## src/rtl/muldiv_pkg.sv

```systemverilog
// Shared constants, state encoding and helpers for the multiply/divide unit.
package muldiv_pkg;

   localparam int unsigned XLEN = 32;
   localparam int unsigned ITER = 32;

   localparam logic [5:0] FUNCT_MFHI  = 6'h10;
   localparam logic [5:0] FUNCT_MTHI  = 6'h11;
   localparam logic [5:0] FUNCT_MFLO  = 6'h12;
   localparam logic [5:0] FUNCT_MTLO  = 6'h13;
   localparam logic [5:0] FUNCT_MULT  = 6'h18;
   localparam logic [5:0] FUNCT_MULTU = 6'h19;
   localparam logic [5:0] FUNCT_DIV   = 6'h1A;
   localparam logic [5:0] FUNCT_DIVU  = 6'h1B;

   typedef enum logic [1:0] {
      IDLE = 2'd0,
      RUN  = 2'd1,
      FIX  = 2'd2
   } state_t;

   // True for the four iterative operations.
   function automatic logic isMulDivFunct(input logic [5:0] funct);
      return (funct == FUNCT_MULT) || (funct == FUNCT_MULTU) ||
             (funct == FUNCT_DIV)  || (funct == FUNCT_DIVU);
   endfunction

   // True for the two direct HI/LO writes.
   function automatic logic isMoveFunct(input logic [5:0] funct);
      return (funct == FUNCT_MTHI) || (funct == FUNCT_MTLO);
   endfunction

   // Two's-complement negation of a 32-bit value.
   function automatic logic [XLEN-1:0] neg32(input logic [XLEN-1:0] x);
      return XLEN'(~x + XLEN'(1));
   endfunction

   // Two's-complement negation of a 64-bit value.
   function automatic logic [2*XLEN-1:0] neg64(input logic [2*XLEN-1:0] x);
      return (2*XLEN)'(~x + (2*XLEN)'(1));
   endfunction

endpackage

```

## src/rtl/muldiv_datapath.sv

```systemverilog
// Iterative unsigned shift-add multiplier / restoring divider on operand magnitudes.
module muldiv_datapath
   import muldiv_pkg::*;
(
   input  logic                clk,
   input  logic                reset,
   input  logic                load,
   input  logic                step,
   input  logic                isDiv,
   input  logic [XLEN-1:0]     opA,
   input  logic [XLEN-1:0]     opB,
   output logic [2*XLEN-1:0]   result
);

   // acc = {upper half (partial product / remainder), lower half (multiplier / quotient)}
   logic [2*XLEN-1:0] acc;
   logic [2*XLEN-1:0] accNext;
   logic [XLEN-1:0]   opBReg;
   logic [XLEN:0]     sum;
   logic [XLEN:0]     rem;
   logic [XLEN:0]     diff;

   // One iteration: conditional add-and-shift-right, or shift-left-and-trial-subtract.
   always_comb begin
      sum     = {1'b0, acc[2*XLEN-1:XLEN]} + {1'b0, opBReg};
      rem     = {acc[2*XLEN-1:XLEN], acc[XLEN-1]};
      diff    = rem - {1'b0, opBReg};
      accNext = acc;
      if (isDiv) begin
         if (!diff[XLEN]) begin
            accNext = {diff[XLEN-1:0], acc[XLEN-2:0], 1'b1};
         end else begin
            accNext = {rem[XLEN-1:0], acc[XLEN-2:0], 1'b0};
         end
      end else begin
         if (acc[0]) begin
            accNext = {sum, acc[XLEN-1:1]};
         end else begin
            accNext = {1'b0, acc[2*XLEN-1:1]};
         end
      end
   end

   // Accumulator and second-operand register.
   always_ff @(posedge clk) begin
      if (reset) begin
         acc    <= '0;
         opBReg <= '0;
      end else if (load) begin
         acc    <= {{XLEN{1'b0}}, opA};
         opBReg <= opB;
      end else if (step) begin
         acc    <= accNext;
      end
   end

   assign result = acc;

endmodule

```

## src/rtl/muldiv_sequencer.sv

```systemverilog
// Multiply/divide controller: FSM, iteration counter, sign fix-up, HI/LO and pipeline stall.
module muldiv_sequencer #(
   parameter int unsigned ITER = muldiv_pkg::ITER
) (
   input  logic                        clk,
   input  logic                        reset,
   input  logic                        Start,
   input  logic [5:0]                  ALUFunction,
   input  logic [muldiv_pkg::XLEN-1:0] RsData,
   input  logic [muldiv_pkg::XLEN-1:0] RtData,
   input  logic                        MFRead,
   output logic                        Stall,
   output logic                        Busy,
   output logic                        Done,
   output logic [muldiv_pkg::XLEN-1:0] HI,
   output logic [muldiv_pkg::XLEN-1:0] LO
);
   import muldiv_pkg::*;

   localparam int unsigned CNT_W = (ITER > 1) ? $clog2(ITER) : 1;

   state_t              state;
   state_t              stateNext;
   logic [CNT_W-1:0]    count;
   logic                load;
   logic                step;

   logic                opIsDiv;
   logic                negLo;
   logic                negHi;
   logic                divZero;

   logic                functMulDiv;
   logic                functMove;
   logic                acceptMulDiv;
   logic                signedOp;
   logic                rsNeg;
   logic                rtNeg;
   logic [XLEN-1:0]     magA;
   logic [XLEN-1:0]     magB;
   logic [2*XLEN-1:0]   raw;
   logic [2*XLEN-1:0]   product;
   logic [XLEN-1:0]     quot;
   logic [XLEN-1:0]     remd;

   // Decode the presented instruction and form operand magnitudes.
   always_comb begin
      functMulDiv  = isMulDivFunct(ALUFunction);
      functMove    = isMoveFunct(ALUFunction);
      acceptMulDiv = Start & functMulDiv;
      signedOp     = ~ALUFunction[0];
      rsNeg        = signedOp & RsData[XLEN-1];
      rtNeg        = signedOp & RtData[XLEN-1];
      magA         = rsNeg ? neg32(RsData) : RsData;
      magB         = rtNeg ? neg32(RtData) : RtData;
   end

   // Next state and datapath control.
   always_comb begin
      stateNext = state;
      load      = 1'b0;
      step      = 1'b0;
      case (state)
         IDLE: begin
            if (acceptMulDiv) begin
               stateNext = RUN;
               load      = 1'b1;
            end
         end
         RUN: begin
            step = 1'b1;
            if (count == CNT_W'(ITER - 1)) begin
               stateNext = FIX;
            end
         end
         FIX: begin
            stateNext = IDLE;
         end
         default: begin
            stateNext = IDLE;
         end
      endcase
   end

   // State register.
   always_ff @(posedge clk) begin
      if (reset) begin
         state <= IDLE;
      end else begin
         state <= stateNext;
      end
   end

   // Iteration counter and per-operation sign/kind flags captured at acceptance.
   always_ff @(posedge clk) begin
      if (reset) begin
         count   <= '0;
         opIsDiv <= 1'b0;
         negLo   <= 1'b0;
         negHi   <= 1'b0;
         divZero <= 1'b0;
      end else if (load) begin
         count   <= '0;
         opIsDiv <= ALUFunction[1];
         negLo   <= rsNeg ^ rtNeg;
         negHi   <= ALUFunction[1] ? rsNeg : (rsNeg ^ rtNeg);
         divZero <= ALUFunction[1] & (RtData == '0);
      end else if (step) begin
         count   <= count + CNT_W'(1);
      end
   end

   muldiv_datapath uDatapath (
      .clk    (clk),
      .reset  (reset),
      .load   (load),
      .step   (step),
      .isDiv  (opIsDiv),
      .opA    (magA),
      .opB    (magB),
      .result (raw)
   );

   // Signed fix-up of the magnitude result; divide-by-zero forces an all-ones quotient.
   always_comb begin
      product = negLo ? neg64(raw) : raw;
      quot    = divZero ? '1 : (negLo ? neg32(raw[XLEN-1:0]) : raw[XLEN-1:0]);
      remd    = negHi ? neg32(raw[2*XLEN-1:XLEN]) : raw[2*XLEN-1:XLEN];
   end

   // HI/LO: written by the FIX edge or by an accepted MTHI/MTLO.
   always_ff @(posedge clk) begin
      if (reset) begin
         HI <= '0;
         LO <= '0;
      end else if (state == FIX) begin
         if (opIsDiv) begin
            HI <= remd;
            LO <= quot;
         end else begin
            HI <= product[2*XLEN-1:XLEN];
            LO <= product[XLEN-1:0];
         end
      end else if ((state == IDLE) && Start) begin
         if (ALUFunction == FUNCT_MTHI) begin
            HI <= RsData;
         end
         if (ALUFunction == FUNCT_MTLO) begin
            LO <= RsData;
         end
      end
   end

   // Status decoded from state; stall is combinational so the held instruction retries in IDLE.
   assign Busy  = (state != IDLE);
   assign Done  = (state == FIX);
   assign Stall = Busy & (MFRead | (Start & (functMulDiv | functMove)));

endmodule

```

## config.mk

```make
export PLATFORM = ihp-sg13g2
export DESIGN_NAME = muldiv_sequencer
export DESIGN_NICKNAME = d
export VERILOG_FILES = /design/src/rtl/muldiv_pkg.sv /design/src/rtl/muldiv_datapath.sv /design/src/rtl/muldiv_sequencer.sv
export SDC_FILE = /design/constraint.sdc
export NUM_CORES = 1
export LEC_CHECK = 0
export BUFFER_PORTS_ARGS = -buffer_cell sg13g2_buf_4
export CAP_MARGIN = 20
export CELL_PAD_IN_SITES_DETAIL_PLACEMENT = 1
export CELL_PAD_IN_SITES_GLOBAL_PLACEMENT = 1
export CORE_AREA = 17 17 274 277
export CTS_BUF_LIST = sg13g2_buf_4
export DETAILED_ROUTE_END_ITERATION = 6
export DIE_AREA = 0 0 291 294
export PLACE_DENSITY_LB_ADDON = 0.1
export SLEW_MARGIN = 5
export SYNTH_ARGS = -nofsm -noshare
export SYNTH_HDL_FRONTEND = slang
export SYNTH_SLANG_ARGS = --single-unit
export TNS_END_PERCENT = 20
```

## constraint.sdc

```tcl
create_clock -name clk -period 4.8 [get_ports clk]
set_input_delay 0.96 -clock clk [delete_from_list [all_inputs] [get_ports clk]]
set_output_delay 0.96 -clock clk [all_outputs]
set_load 0.02 [all_outputs]
```

# Word level (Yosys, flattened, before mapping)
# Index checks and enable logic that the tools add are counted.
[totals]
register_bits = 171
input_bits = 74
output_inout_bits = 67
word_cells = 87
[op_classes]
n_addsub = 8
eq_ne = 11
n_mux = 26
n_bitwise = 15
n_reduce_logical = 16
[op_table]
columns = ["cell", "count"]
rows = [
  ["32-bit 2-to-1 mux", 15],
  ["64-bit 2-to-1 mux", 4],
  ["32-bit by 1-bit adder with 32-bit output (second input constant)", 4],
  ["32-bit inverter", 4],
  ["64-bit by 1-bit adder with 64-bit output (second input constant)", 1],
  ["64-bit inverter", 1],
  ["6-bit by 5-bit == test with 1-bit output (second input constant)", 6],
  ["32-bit by 32-bit adder with 33-bit output", 1],
  ["33-bit by 32-bit subtractor with 33-bit output", 1],
  ["32-bit logical NOT", 1],
  ["2-bit nonzero test", 5],
  ["1-bit bitwise AND", 6],
  ["2-bit AND reduction", 3],
  ["5-bit by 1-bit adder with 5-bit output (second input constant)", 1],
  ["5-bit == test (second input constant)", 1],
  ["1-bit logical OR", 4],
  ["1-bit 2-to-1 mux", 4],
  ["2-bit 2-to-1 mux", 2],
  ["2-bit != test (second input constant)", 2],
  ["2-bit one-hot mux with 2 select lines", 1],
  ["2-bit by 1-bit == test with 1-bit output (second input constant)", 1],
  ["2-bit == test (second input constant)", 1],
  ["2-bit logical NOT", 1],
  ["1-bit bitwise OR", 2],
  ["other kinds (4)", 4],
]

# Logic depth before layout (Yosys ltp)
# Gate-level depths: netlist of run 1.
[depth]
ltp_word = 8
depth_mapped = 21
ltp_nobuf = 13

# Hierarchy
# A second synthesis of run 1 with hierarchy kept.
[unflattened]
cells_unflattened = 2137
area_unflattened_um2 = 28047.7
[modules_own_cells]
columns = ["mod", "instances", "cells_per_inst", "area_each_um2", "seq_area_each_um2"]
rows = [
  ["muldiv_datapath", 1, 1263, 15995.2, 4702.9],
  ["muldiv_sequencer", 1, 874, 12052.5, 3674.2],
]

# Worst setup path before layout of run 1
# Ideal clock, no wire load.
[synth_path]
path_kind = "input port to flip-flop"
start = "in RsData[0] (netlist bit)"
end = "reg uDatapath.acc[28], in the netlist uDatapath.result[28]"
setup_time_ns = 0.117
arrival_time_ns = 2.914
t_required_ns = 4.683
setup_slack_ns = 1.769
cell_stages = 17
cell_sequence = "buf_4 > nor4_2 > nand4_1 > nor4_2 > nand3b_1 > buf_2 > nor4_2 > nand4_1 > buf_2 > nor4_2 > nand3b_1 > buf_2 > nor3_1 > nor2_1 > xnor2_1 > a221oi_1 > and2_1"
[synth_via]
elab_chain_len = 4
[synth_rtl]
columns = ["item", "line", "source"]
rows = [
  ["from (decl)", "muldiv_sequencer.sv:9", "input logic [muldiv_pkg::XLEN-1:0] RsData,"],
  ["32-bit inverter", "muldiv_pkg.sv:35", "return XLEN'(~x + XLEN'(1));"],
  ["32-bit by 1-bit adder with 32-bit output", "muldiv_pkg.sv:35", ""],
  ["32-bit 2-to-1 mux", "muldiv_sequencer.sv:54", "magA = rsNeg ? neg32(RsData) : RsData;"],
  ["32-bit 2-to-1 mux", "muldiv_datapath.sv:49", "end else if (load) begin"],
  ["to (signal assigned)", "muldiv_datapath.sv:50", "acc <= {{XLEN{1'b0}}, opA};"],
  ["to (signal assigned)", "muldiv_datapath.sv:53", "acc <= accNext;"],
  ["to (decl)", "muldiv_datapath.sv:16", "logic [2*XLEN-1:0] acc;"],
]
# No other way between the ends.
# A chain may end at the register's enable or synchronous reset.

# Final worst setup path of run 1
[layout_path]
start = "reg uDatapath.opBReg[1]"
end = "reg uDatapath.acc[33], in the netlist uDatapath.result[33]"
[layout_via]
elab_chain_len = 3
[layout_rtl]
columns = ["item", "line", "source"]
rows = [
  ["from (decl)", "muldiv_datapath.sv:18", "logic [XLEN-1:0] opBReg;"],
  ["from (signal assigned)", "muldiv_datapath.sv:51", "opBReg <= opB;"],
  ["33-bit by 32-bit subtractor with 33-bit output / 32-bit by 32-bit adder with 33-bit output (equally long branches)", "muldiv_datapath.sv:27, muldiv_datapath.sv:25", ""],
  ["64-bit 2-to-1 mux, on equally long branches", "muldiv_datapath.sv:30, muldiv_datapath.sv:36", ""],
  ["64-bit 2-to-1 mux *", "muldiv_datapath.sv:29", "if (isDiv) begin"],
]
# Every way passes the cells marked *; elsewhere a longest branch is shown, timed or not.

==> flow_metrics.tcl, run 1 <==
set metrics [dict create \
    status "finished with violations" \
    violations "fanout limit" \
    port-buffer-count 140 \
    routed_wl_um 73700 \
    clk_latency_ns 0.44 \
    cts_setup_buffers 0 \
    final_core_util_pct 47.1 \
    syn_area_per_cell_um2 12.7 \
    syn-cell-area_um2 28000 \
    yosysSeqAreaShare_pct 29.9 \
    synth-simple-area-share_pct 25.6 \
    p_int_uw 2490 \
    die_y_um 294 \
    swShare_pct 21.6 \
    drc 0 \
    final_nets 2533 \
    hold_start "uDatapath.opBReg[25]" \
    syn_inst 2198 \
    power.switching_uw 686 \
    synth_area_leader_cell "dfrbpq_1" \
    synth_comb_area_leader "simple AND/OR/NAND/NOR gates" \
    ys_ff_latch 171 \
    drive_above_1_share_pct 8.51 \
    finalHoldViolCount 0 \
    tns_ns 0 \
    tap_cells 0 \
    r2r_end "uDatapath.result[33]" \
    grt_pass1_wl_um 112000 \
    clock_power_share_pct 25.2 \
    ff2ff_setup_slack_ns 1.24 \
    synth_xor_area_share_pct 12.4 \
    dpl.hpwl_um 60500 \
    cts.reportedPaths.clkPinSlew_ns 0.05 \
    die_w_um 291 \
    rsz0062_at_grt "false" \
    cp_max_fo 8 \
    setup_ws_ns 1.24 \
    clockBufferDepth 3 \
    power_frac_seq_pct 61.7 \
    core_area_um2 65900 \
    vdd_drop_max_mv 6.09 \
    finalSetupViolations 0 \
    wl_per_cell_um 29.9 \
    grt.total_usage_pct 11.2 \
    maxCapViolations 0 \
    cts-hold-fix-buffers 0 \
    fill_cells 4915 \
    holdWs_ns 0.320 \
    tightest_slew_ns 0.527 \
    fin_crit_sh_pct 74.3 \
    worstSetupEndpointType "flip-flop" \
    drt-vias-per-instance 6.20 \
    die_area_um2 85600 \
    max_clock_freq_mhz 281 \
    htree_num_levels 5 \
    n_antenna_cell 0 \
    power_density_nw_per_um2 102 \
    area.growth.synth_to_final_pct 10.7 \
    netlist_top_cells_count "buf_1, o21ai_1, a21oi_1" \
    start_util_pct 42.5 \
    cp.arrival_ns 3.85 \
    required_ns 5.08 \
    yosys_warnings 1 \
    synth_mux_area_share_pct 1.10 \
    first_iter_violations 753 \
    hold_class "reg -> reg" \
    grt_overflow_total 0 \
    synth-main-ff-cell "dfrbpq_1" \
    synth_cell_types 37 \
    post-route-min-period_ns 3.56 \
    io_pins 141 \
    clock-sinks 171 \
    grt_pass1_vias 15800 \
    rr_worst_depth 14 \
    whs_endpoint "uDatapath.opBReg[25]" \
    final_max_slew_viol_count 0 \
    p_leak_uw 2.07 \
    synth.top_cell.area_share_pct 29.9 \
    clk_root_buffer_cell "buf_4" \
    antenna_found_initial 0 \
    p_total_uw 3180 \
    cts_tree "done" \
    drv_fanout 1 \
    worstSetupPathType "reg -> reg" \
    synth_compound_area_share_pct 20.5 \
    drt-pass1-iter-count 5 \
    synth_area_leaders "dfrbpq_1, xnor2_1, o21ai_1" \
    r2r_start "uDatapath.opBReg[1]" \
    max_slew_margin_pct 79.0 \
    cts_buffers 49 \
    worstSetupStartpointType "flip-flop" \
    fin_skew_ns 0.0188 \
    grt_max_degree 17 \
    num_vias 15300 \
    cts_resized 0 \
    hold_depth 2 \
    row_count 68 \
    power_frac_comb_pct 13.1 \
    synth_most_common_cell "buf_1" \
    ant_nets 0 \
    pre_cts_ws_ns 1.07 \
    gp_congestion 0.480 \
]
==> critical path, cell delays in order (launching register included) <==
cell and delay (ns):
dfrbpq_1 0.25, nand2b_1 0.14, a221oi_1 0.35, o21ai_1 0.23, a21o_1 0.18, a221oi_1 0.38
o21ai_1 0.29, o21ai_1 0.17, and3_1 0.17, a221oi_1 0.19, nor3_1 0.42, buf_1 0.26
nand2_1 0.10, xor2_1 0.12, a221oi_1 0.17
==> routing by layer <==
layer | track usage (%) | vias to the layer above | share of wire (%) | wire length (um)
Metal5 | 0 | - | 0.022 | 16
Metal4 | 0.0606 | 2 | 2.2 | 1600
Metal3 | 17.8 | 250 | 45 | 33100
Metal2 | 28.0 | 7193 | 53 | 39100
Metal1 | - | 7863 | - | -
==> logic make-up (layout without fill, tap and decap cells) <==
kind of cell	count (synthesis)	in the layout
xor gates and xnor gates	240	240
AOI/OAI and AO/OA	569	569
muxes	17	17
and+or+nand+nor	822	822
other	1	171
buffers and inverters	378	478
DFF	171	171
==> flip-flops by register name (all words and copies together) (netlist names) <==
| signal | cells |
|---|---|
| uDatapath.opBReg | 32 |
| negLo | 1 |
| HI | 32 |
| negHi | 1 |
| opIsDiv | 1 |
| state | 2 |
| divZero | 1 |
| count | 5 |
| uDatapath.result | 64 |
| LO | 32 |
==> stage by stage <==
step / cell area, um^2 / std cells
after CTS: 31000 / 2468
after global routing: 31000 / 2468
final: 31000 / 2468
after global placement: 30200 / 2408
after detailed placement: 30200 / 2408
after floorplan: 29200 / 2368
==> area by class of cell <==
| type | count | area, um^2 | share of cell area, % |
|---|---|---|---|
| flip-flops and latches | 171 | 8380 | 27.0 |
| clock buffers | 49 | 711 | 2.29 |
| clock inverters | 11 | 59.9 | 0.193 |
| tie cells | 171 | 1240 | 4.00 |
| multi-input cells | 1648 | 16700 | 53.9 |
| inverters | 83 | 454 | 1.46 |
| repair buffers | 335 | 3450 | 11.1 |
==> cell usage in the layout (no fill, tap or decap), types with 10 or more instances in the layout <==
cell	count
nand3_1	41
or2_1	20
nor4_2	14
nor3_1	75
a22oi_1	33
tiehi	171
buf_1	194
o21ai_1	217
buf_4	189
nor2_1	201
nor4_1	29
and2_1	32
a221oi_1	69
mux2_1	17
dfrbpq_1	171
nand2b_1	82
nor2b_1	55
xnor2_1	165
nand3b_1	12
a21oi_1	209
nand2_1	205
a21o_1	41
xor2_1	75
nand4_1	26
inv_1	93
and3_1	10
==> worst max-delay path by stage <==
stage | start | endpoint | slack [ns] | cells after the start
floorplan | RsData[0] | uDatapath.result[28] | 1.77 | 17
global placement | RsData[0] | uDatapath.result[31] | 1.17 | 14
detailed placement | RsData[0] | uDatapath.result[31] | 1.07 | 14
CTS | uDatapath.opBReg[1] | uDatapath.result[33] | 1.27 | 14
global route | uDatapath.opBReg[1] | uDatapath.result[33] | 0.87 | 14
finish | uDatapath.opBReg[1] | uDatapath.result[33] | 1.24 | 14
==> power groups by stage <==
stage	logic, uW	clock network, uW	registers [uW]
floorplan	310	0	1970
global placement	401	0	1990
detailed placement	409	0	1990
CTS	411	808	1960
global route	458	873	1960
finish	415	801	1960
Power figures use the tool's default switching activity.
==> run 2: changes to the inputs <==
- clock period: 4.8 -> 3.35 ns (I/O delays scaled with it)
==> run 2 against run 1 <==
Against the previous run: the run still ends with fanout limit unresolved; clock skew is 0.0036 ns higher; final area is 1.1% higher; register-to-register slack worse by 0.86 ns; first-iteration DRC count increased by 5.8%; critical endpoint is now uDatapath.result[57]; combinational power rose by 52%; setup slack got worse by 0.86 ns; power rose by 44%; wire length about the same.
==> flow_metrics.tcl, run 2 (synthesized netlist as in run 1, its figures left out) <==
set metrics [dict create \
    cp_max_fo 8 \
    path_buf_inv 5 \
    fin_crit_sh_pct 88.8 \
    rsz0062_at_grt "false" \
    p_leak_uw 2.04 \
    clock-sinks 171 \
    ff2ff_setup_slack_ns 0.37 \
    area.growth.synth_to_final_pct 12.0 \
    gp_congestion 0.478 \
    p_int_uw 3590 \
    grt_max_degree 17 \
    row_count 68 \
    slowest_stage "dfrbpq_1" \
    violations "fanout limit" \
    status "finished with violations" \
    clockBufferDepth 3 \
    power_density_nw_per_um2 146 \
    holdWs_ns 0.319 \
    clock_power_share_pct 24.7 \
    tns_ns 0 \
    final_common_cell "o21ai_1" \
    crit_family "compound AO/OA/AOI/OAI gates" \
    clk_root_buffer_cell "buf_4" \
    drv_fanout 1 \
    final_max_slew_viol_count 0 \
    ant_nets 0 \
    max_slew_margin_pct 81.5 \
    num_vias 15400 \
    die_y_um 294 \
    worstSetupPathType "reg -> reg" \
    crit_chain "nand2b_1 > a221oi_1 > buf_1 > o21ai_1 > a21o_1 > a221oi_1 > buf_1 > o21ai_1 > buf_2 > o21ai_1 > and3_1 > a221oi_1 > nor3_2 > buf_4 > buf_1 > nand3b_1 > xnor2_1 > o21ai_1" \
    vdd_drop_max_mv 3.37 \
    worstSetupStartpointType "flip-flop" \
    port-buffer-count 140 \
    first_iter_violations 797 \
    final_nets 2563 \
    swShare_pct 21.4 \
    finalSetupViolations 0 \
    crit_path_max_incr_delay_ns 0.28 \
    tightest_slew_ns 0.465 \
    critPathMostFrequentCell "o21ai_1" \
    cts.reportedPaths.clkPinSlew_ns 0.05 \
    start_util_pct 42.5 \
    drt-pass1-iter-count 5 \
    cts-hold-fix-buffers 0 \
    largest_register_ffs 64 \
    core_area_um2 65900 \
    wl_per_cell_um 29.5 \
    power.switching_uw 976 \
    fin_skew_ns 0.0224 \
    power_frac_comb_pct 13.8 \
    cts_setup_buffers 0 \
    cts_buffers 49 \
    drive_above_1_share_pct 9.01 \
    dpl.hpwl_um 60200 \
    routed_wl_um 73700 \
    cts_tree "done" \
    die_w_um 291 \
    tap_cells 0 \
    htree_num_levels 5 \
    finalHoldViolCount 0 \
    worstSetupEndpointType "flip-flop" \
    grt_overflow_total 0 \
    hold_class "reg -> reg" \
    clk_latency_ns 0.44 \
    grt_pass1_vias 16000 \
    required_ns 3.61 \
    die_area_um2 85600 \
    maxCapViolations 0 \
    antenna_found_initial 0 \
    grt_pass1_wl_um 113000 \
    io_pins 141 \
    grt.total_usage_pct 11.3 \
    cp.arrival_ns 3.24 \
    n_antenna_cell 0 \
    post-route-min-period_ns 2.98 \
    max_clock_freq_mhz 336 \
    drc 0 \
    drt-vias-per-instance 6.15 \
    power_frac_seq_pct 61.5 \
    fill_cells 4920 \
    mostFrequentLayoutCells "o21ai_1, buf_1, a21oi_1, nand2_1, nor2_1" \
]
[run 2: what timing repair did]
item                                   CTS  global route
setup endpoints to repair                0             1
endpoints found under the hold margin    0             0
resized for setup                        0             1
[run 2: area by class of cell]
type / count / area (um^2) / area share [%]
Clock buffer: 49 / 711 / 2.27
Clock inverter: 11 / 59.9 / 0.191
Inverter: 83 / 454 / 1.45
Multi-Input combinational cell: 1648 / 16700 / 53.3
Sequential cell: 171 / 8380 / 26.7
Tie cell: 171 / 1240 / 3.96
Timing Repair Buffer: 365 / 3790 / 12.1
[run 2: metal layers]
metal   vias to the layer above  global-route usage (%)  wire length, um
Metal2                     7192                    28.0            39100
Metal4                        6                   0.248             1900
Metal5                        -                       0               59
Metal1                     7926                       -                -
Metal3                      246                    17.9            32700
[run 2: per-stage QoR]
step                total power (uW)  cells  setup slack (ns)  instance area [um^2]  utilization (%)
global placement                3460   2438             0.257                 30600             46.4
finish                          4570   2498             0.374                 31300             47.6
CTS                             4580   2498             0.218                 31300             47.6
floorplan                       3270   2368             0.609                 29200                -
global route                    4750   2498             0.109                 31300             47.6
detailed placement              3470   2438             0.142                 30600             46.4
[run 2: power by group through the flow]
stage          Sequential (uW)  Clock (uW)  Combinational (uW)
2_1_floorplan             2830           0                 444
3_3_place_gp              2850           0                 610
3_5_place_dp              2850           0                 622
4_1_cts                   2810        1140                 626
5_1_grt                   2810        1240                 698
6_report                  2810        1130                 631
[run 2: path summary, 6_finish.rpt]
check,to,from,cells past startpoint
worst max-delay path,uDatapath.result[57],uDatapath.opBReg[1],18
worst min-delay path,state[1],count[4],2
worst max register to register,uDatapath.result[57],uDatapath.opBReg[1],18
worst min register to register,state[1],count[4],2
[run 2: worst register-to-register path, stage by stage (launching register included)]
cell      delay [ns]
dfrbpq_1        0.28
nand2b_1        0.15
a221oi_1        0.16
buf_1           0.17
o21ai_1         0.13
a21o_1          0.15
a221oi_1        0.15
buf_1           0.18
o21ai_1         0.09
buf_2           0.10
o21ai_1         0.12
and3_1          0.18
a221oi_1        0.11
nor3_2          0.20
buf_4           0.19
buf_1           0.08
nand3b_1        0.10
xnor2_1         0.12
o21ai_1         0.15
==> run 3: changes to the inputs <==
- CELL_PAD_IN_SITES_DETAIL_PLACEMENT: 1 -> 0
- RECOVER_POWER: default -> 50
==> run 3 against run 2 <==
Against the previous run: the flow still finishes with violations (fanout limit); sequential share of layout area rose by 0.45 points; clock-buffer cell count did not move; hold slack got worse by 0.011 ns; non-clock buffer count did not move; clock power barely moved; sequential power barely moved; combinational power fell by 2%; cell count did not move; maximum frequency fell by 2.4%; setup slack got worse by 0.074 ns; largest cell class unchanged; largest power group unchanged.
==> flow_metrics.tcl, run 3 (synthesized netlist as in run 1, its figures left out) <==
set metrics [dict create \
    status "finished with violations" \
    violations "fanout limit" \
    worstSetupEndpointType "flip-flop" \
    die_area_um2 85600 \
    clock_power_share_pct 24.6 \
    r2r_end "uDatapath.result[57]" \
    crit_start "RsData[0]" \
    n_antenna_cell 0 \
    antenna_found_initial 0 \
    grt.total_usage_pct 10.6 \
    max_clock_freq_mhz 328 \
    port-buffer-count 140 \
    p_total_uw 4540 \
    power_density_nw_per_um2 147 \
    worstSetupEndpoint "uDatapath.result[31]" \
    place_inst 2438 \
    cts_setup_buffers 0 \
    required_ns 3.65 \
    grt_pass1_vias 15300 \
    cp_max_fo 7 \
    htree_num_levels 5 \
    holdWs_ns 0.309 \
    tap_cells 0 \
    post-route-min-period_ns 3.05 \
    ant_nets 0 \
    core_area_um2 65900 \
    p_leak_uw 2.28 \
    grt_max_degree 17 \
    hold_class "reg -> reg" \
    final_max_slew_viol_count 0 \
    drc 0 \
    io_pins 141 \
    routed_wl_um 69500 \
    cts_resized 0 \
    finalSetupViolations 0 \
    power_frac_comb_pct 13.6 \
    rr_worst_depth 18 \
    final_core_util_pct 46.8 \
    clk_latency_ns 0.44 \
    cts_tree "done" \
    tightest_slew_ns 0.441 \
    num_vias 15200 \
    rsz0062_at_grt "false" \
    final_nets 2563 \
    finalNonFillerCells 2498 \
    largest_register_ffs 64 \
    worstSetupStartpointType "primary input" \
    grt_pass1_wl_um 105000 \
    fin_skew_ns 0.0185 \
    maxCapViolations 0 \
    clockBufferDepth 3 \
    area.growth.synth_to_final_pct 10.1 \
    p_int_uw 3590 \
    r2r_start "uDatapath.opBReg[1]" \
    vdd_drop_max_mv 3.13 \
    finalHoldViolCount 0 \
    grt_overflow_total 0 \
    power.switching_uw 952 \
    swShare_pct 21.0 \
    row_count 68 \
    cp.arrival_ns 3.35 \
    drt-vias-per-instance 6.09 \
    start_util_pct 42.5 \
    drt-pass1-iter-count 5 \
    gp_congestion 0.478 \
    ff2ff_setup_slack_ns 0.35 \
    clk_root_buffer_cell "buf_4" \
    final_common_cell "buf_1" \
    first_iter_violations 872 \
    cts.reportedPaths.clkPinSlew_ns 0.05 \
    drive_above_1_share_pct 6.16 \
    mostFrequentLayoutCells "buf_1, o21ai_1, a21oi_1, nand2_1, nor2_1" \
    die_y_um 294 \
    wl_per_cell_um 27.8 \
    cts_buffers 49 \
    drv_fanout 1 \
    tns_ns 0 \
    power_frac_seq_pct 61.8 \
    die_w_um 291 \
    clock-sinks 171 \
    cts-hold-fix-buffers 0 \
    dpl.hpwl_um 56700 \
    worstSetupPathType "in -> reg" \
    max_slew_margin_pct 82.4 \
    fin_crit_sh_pct 91.0 \
]
-- run 3: power by group through the flow --
| stage | clock network, uW | logic [uW] | registers [uW] |
|---|---|---|---|
| finish | 1120 | 618 | 2810 |
| global route | 1240 | 682 | 2810 |
| CTS | 1140 | 618 | 2810 |
| detailed placement | 0 | 615 | 2850 |
| global placement | 0 | 610 | 2850 |
| floorplan | 0 | 444 | 2830 |
-- run 3: worst min-delay path by stage --
stage                   startpoint                   to  slack, ns  cells past startpoint
4_1_cts                   count[4]             state[1]       0.32                      2
3_3_place_gp   uDatapath.opBReg[9]  uDatapath.opBReg[9]       0.31                      2
6_report                  count[4]             state[1]       0.31                      2
2_1_floorplan             count[4]             state[1]       0.28                      2
3_5_place_dp   uDatapath.opBReg[9]  uDatapath.opBReg[9]       0.31                      2
5_1_grt                   count[4]             state[1]       0.34                      2
-- run 3: layer usage --
| metal | global-route usage (%) | wire length [um] | up-vias |
|---|---|---|---|
| Metal3 | 17.6 | 32200 | 295 |
| Metal2 | 25.1 | 35200 | 6982 |
| Metal4 | 0.318 | 2080 | 6 |
| Metal5 | 0 | 28 | - |
| Metal1 | - | - | 7923 |
-- run 3: final cells by class --
type | count | area, um^2
clock inverters | 11 | 59.9
clock buffers | 49 | 711
inverters | 83 | 454
tie cells | 171 | 1240
repair buffers | 365 | 3310
multi-input cells | 1648 | 16700
flip-flops and latches | 171 | 8380
fillers | 4180 | 35100
-- run 3: stage by stage --
stage	area, um^2	worst slack (ns)
2_1_floorplan	29200	0.609
5_1_grt	30800	0.0549
3_3_place_gp	30600	0.257
6_report	30800	0.300
3_5_place_dp	30600	0.200
4_1_cts	31300	0.315
-- run 3: worst max-delay path, cell delays in order --
cell and delay (ns):
buf_4 0.08, nor4_1 0.24, nand4_1 0.28, nor4_1 0.36
nand3b_1 0.20, nor4_1 0.26, nand4_1 0.30, nor4_2 0.19
nand3b_1 0.22, nor4_2 0.17, nand2b_1 0.12, nor2_1 0.07
nor3_1 0.05, nor4_2 0.14
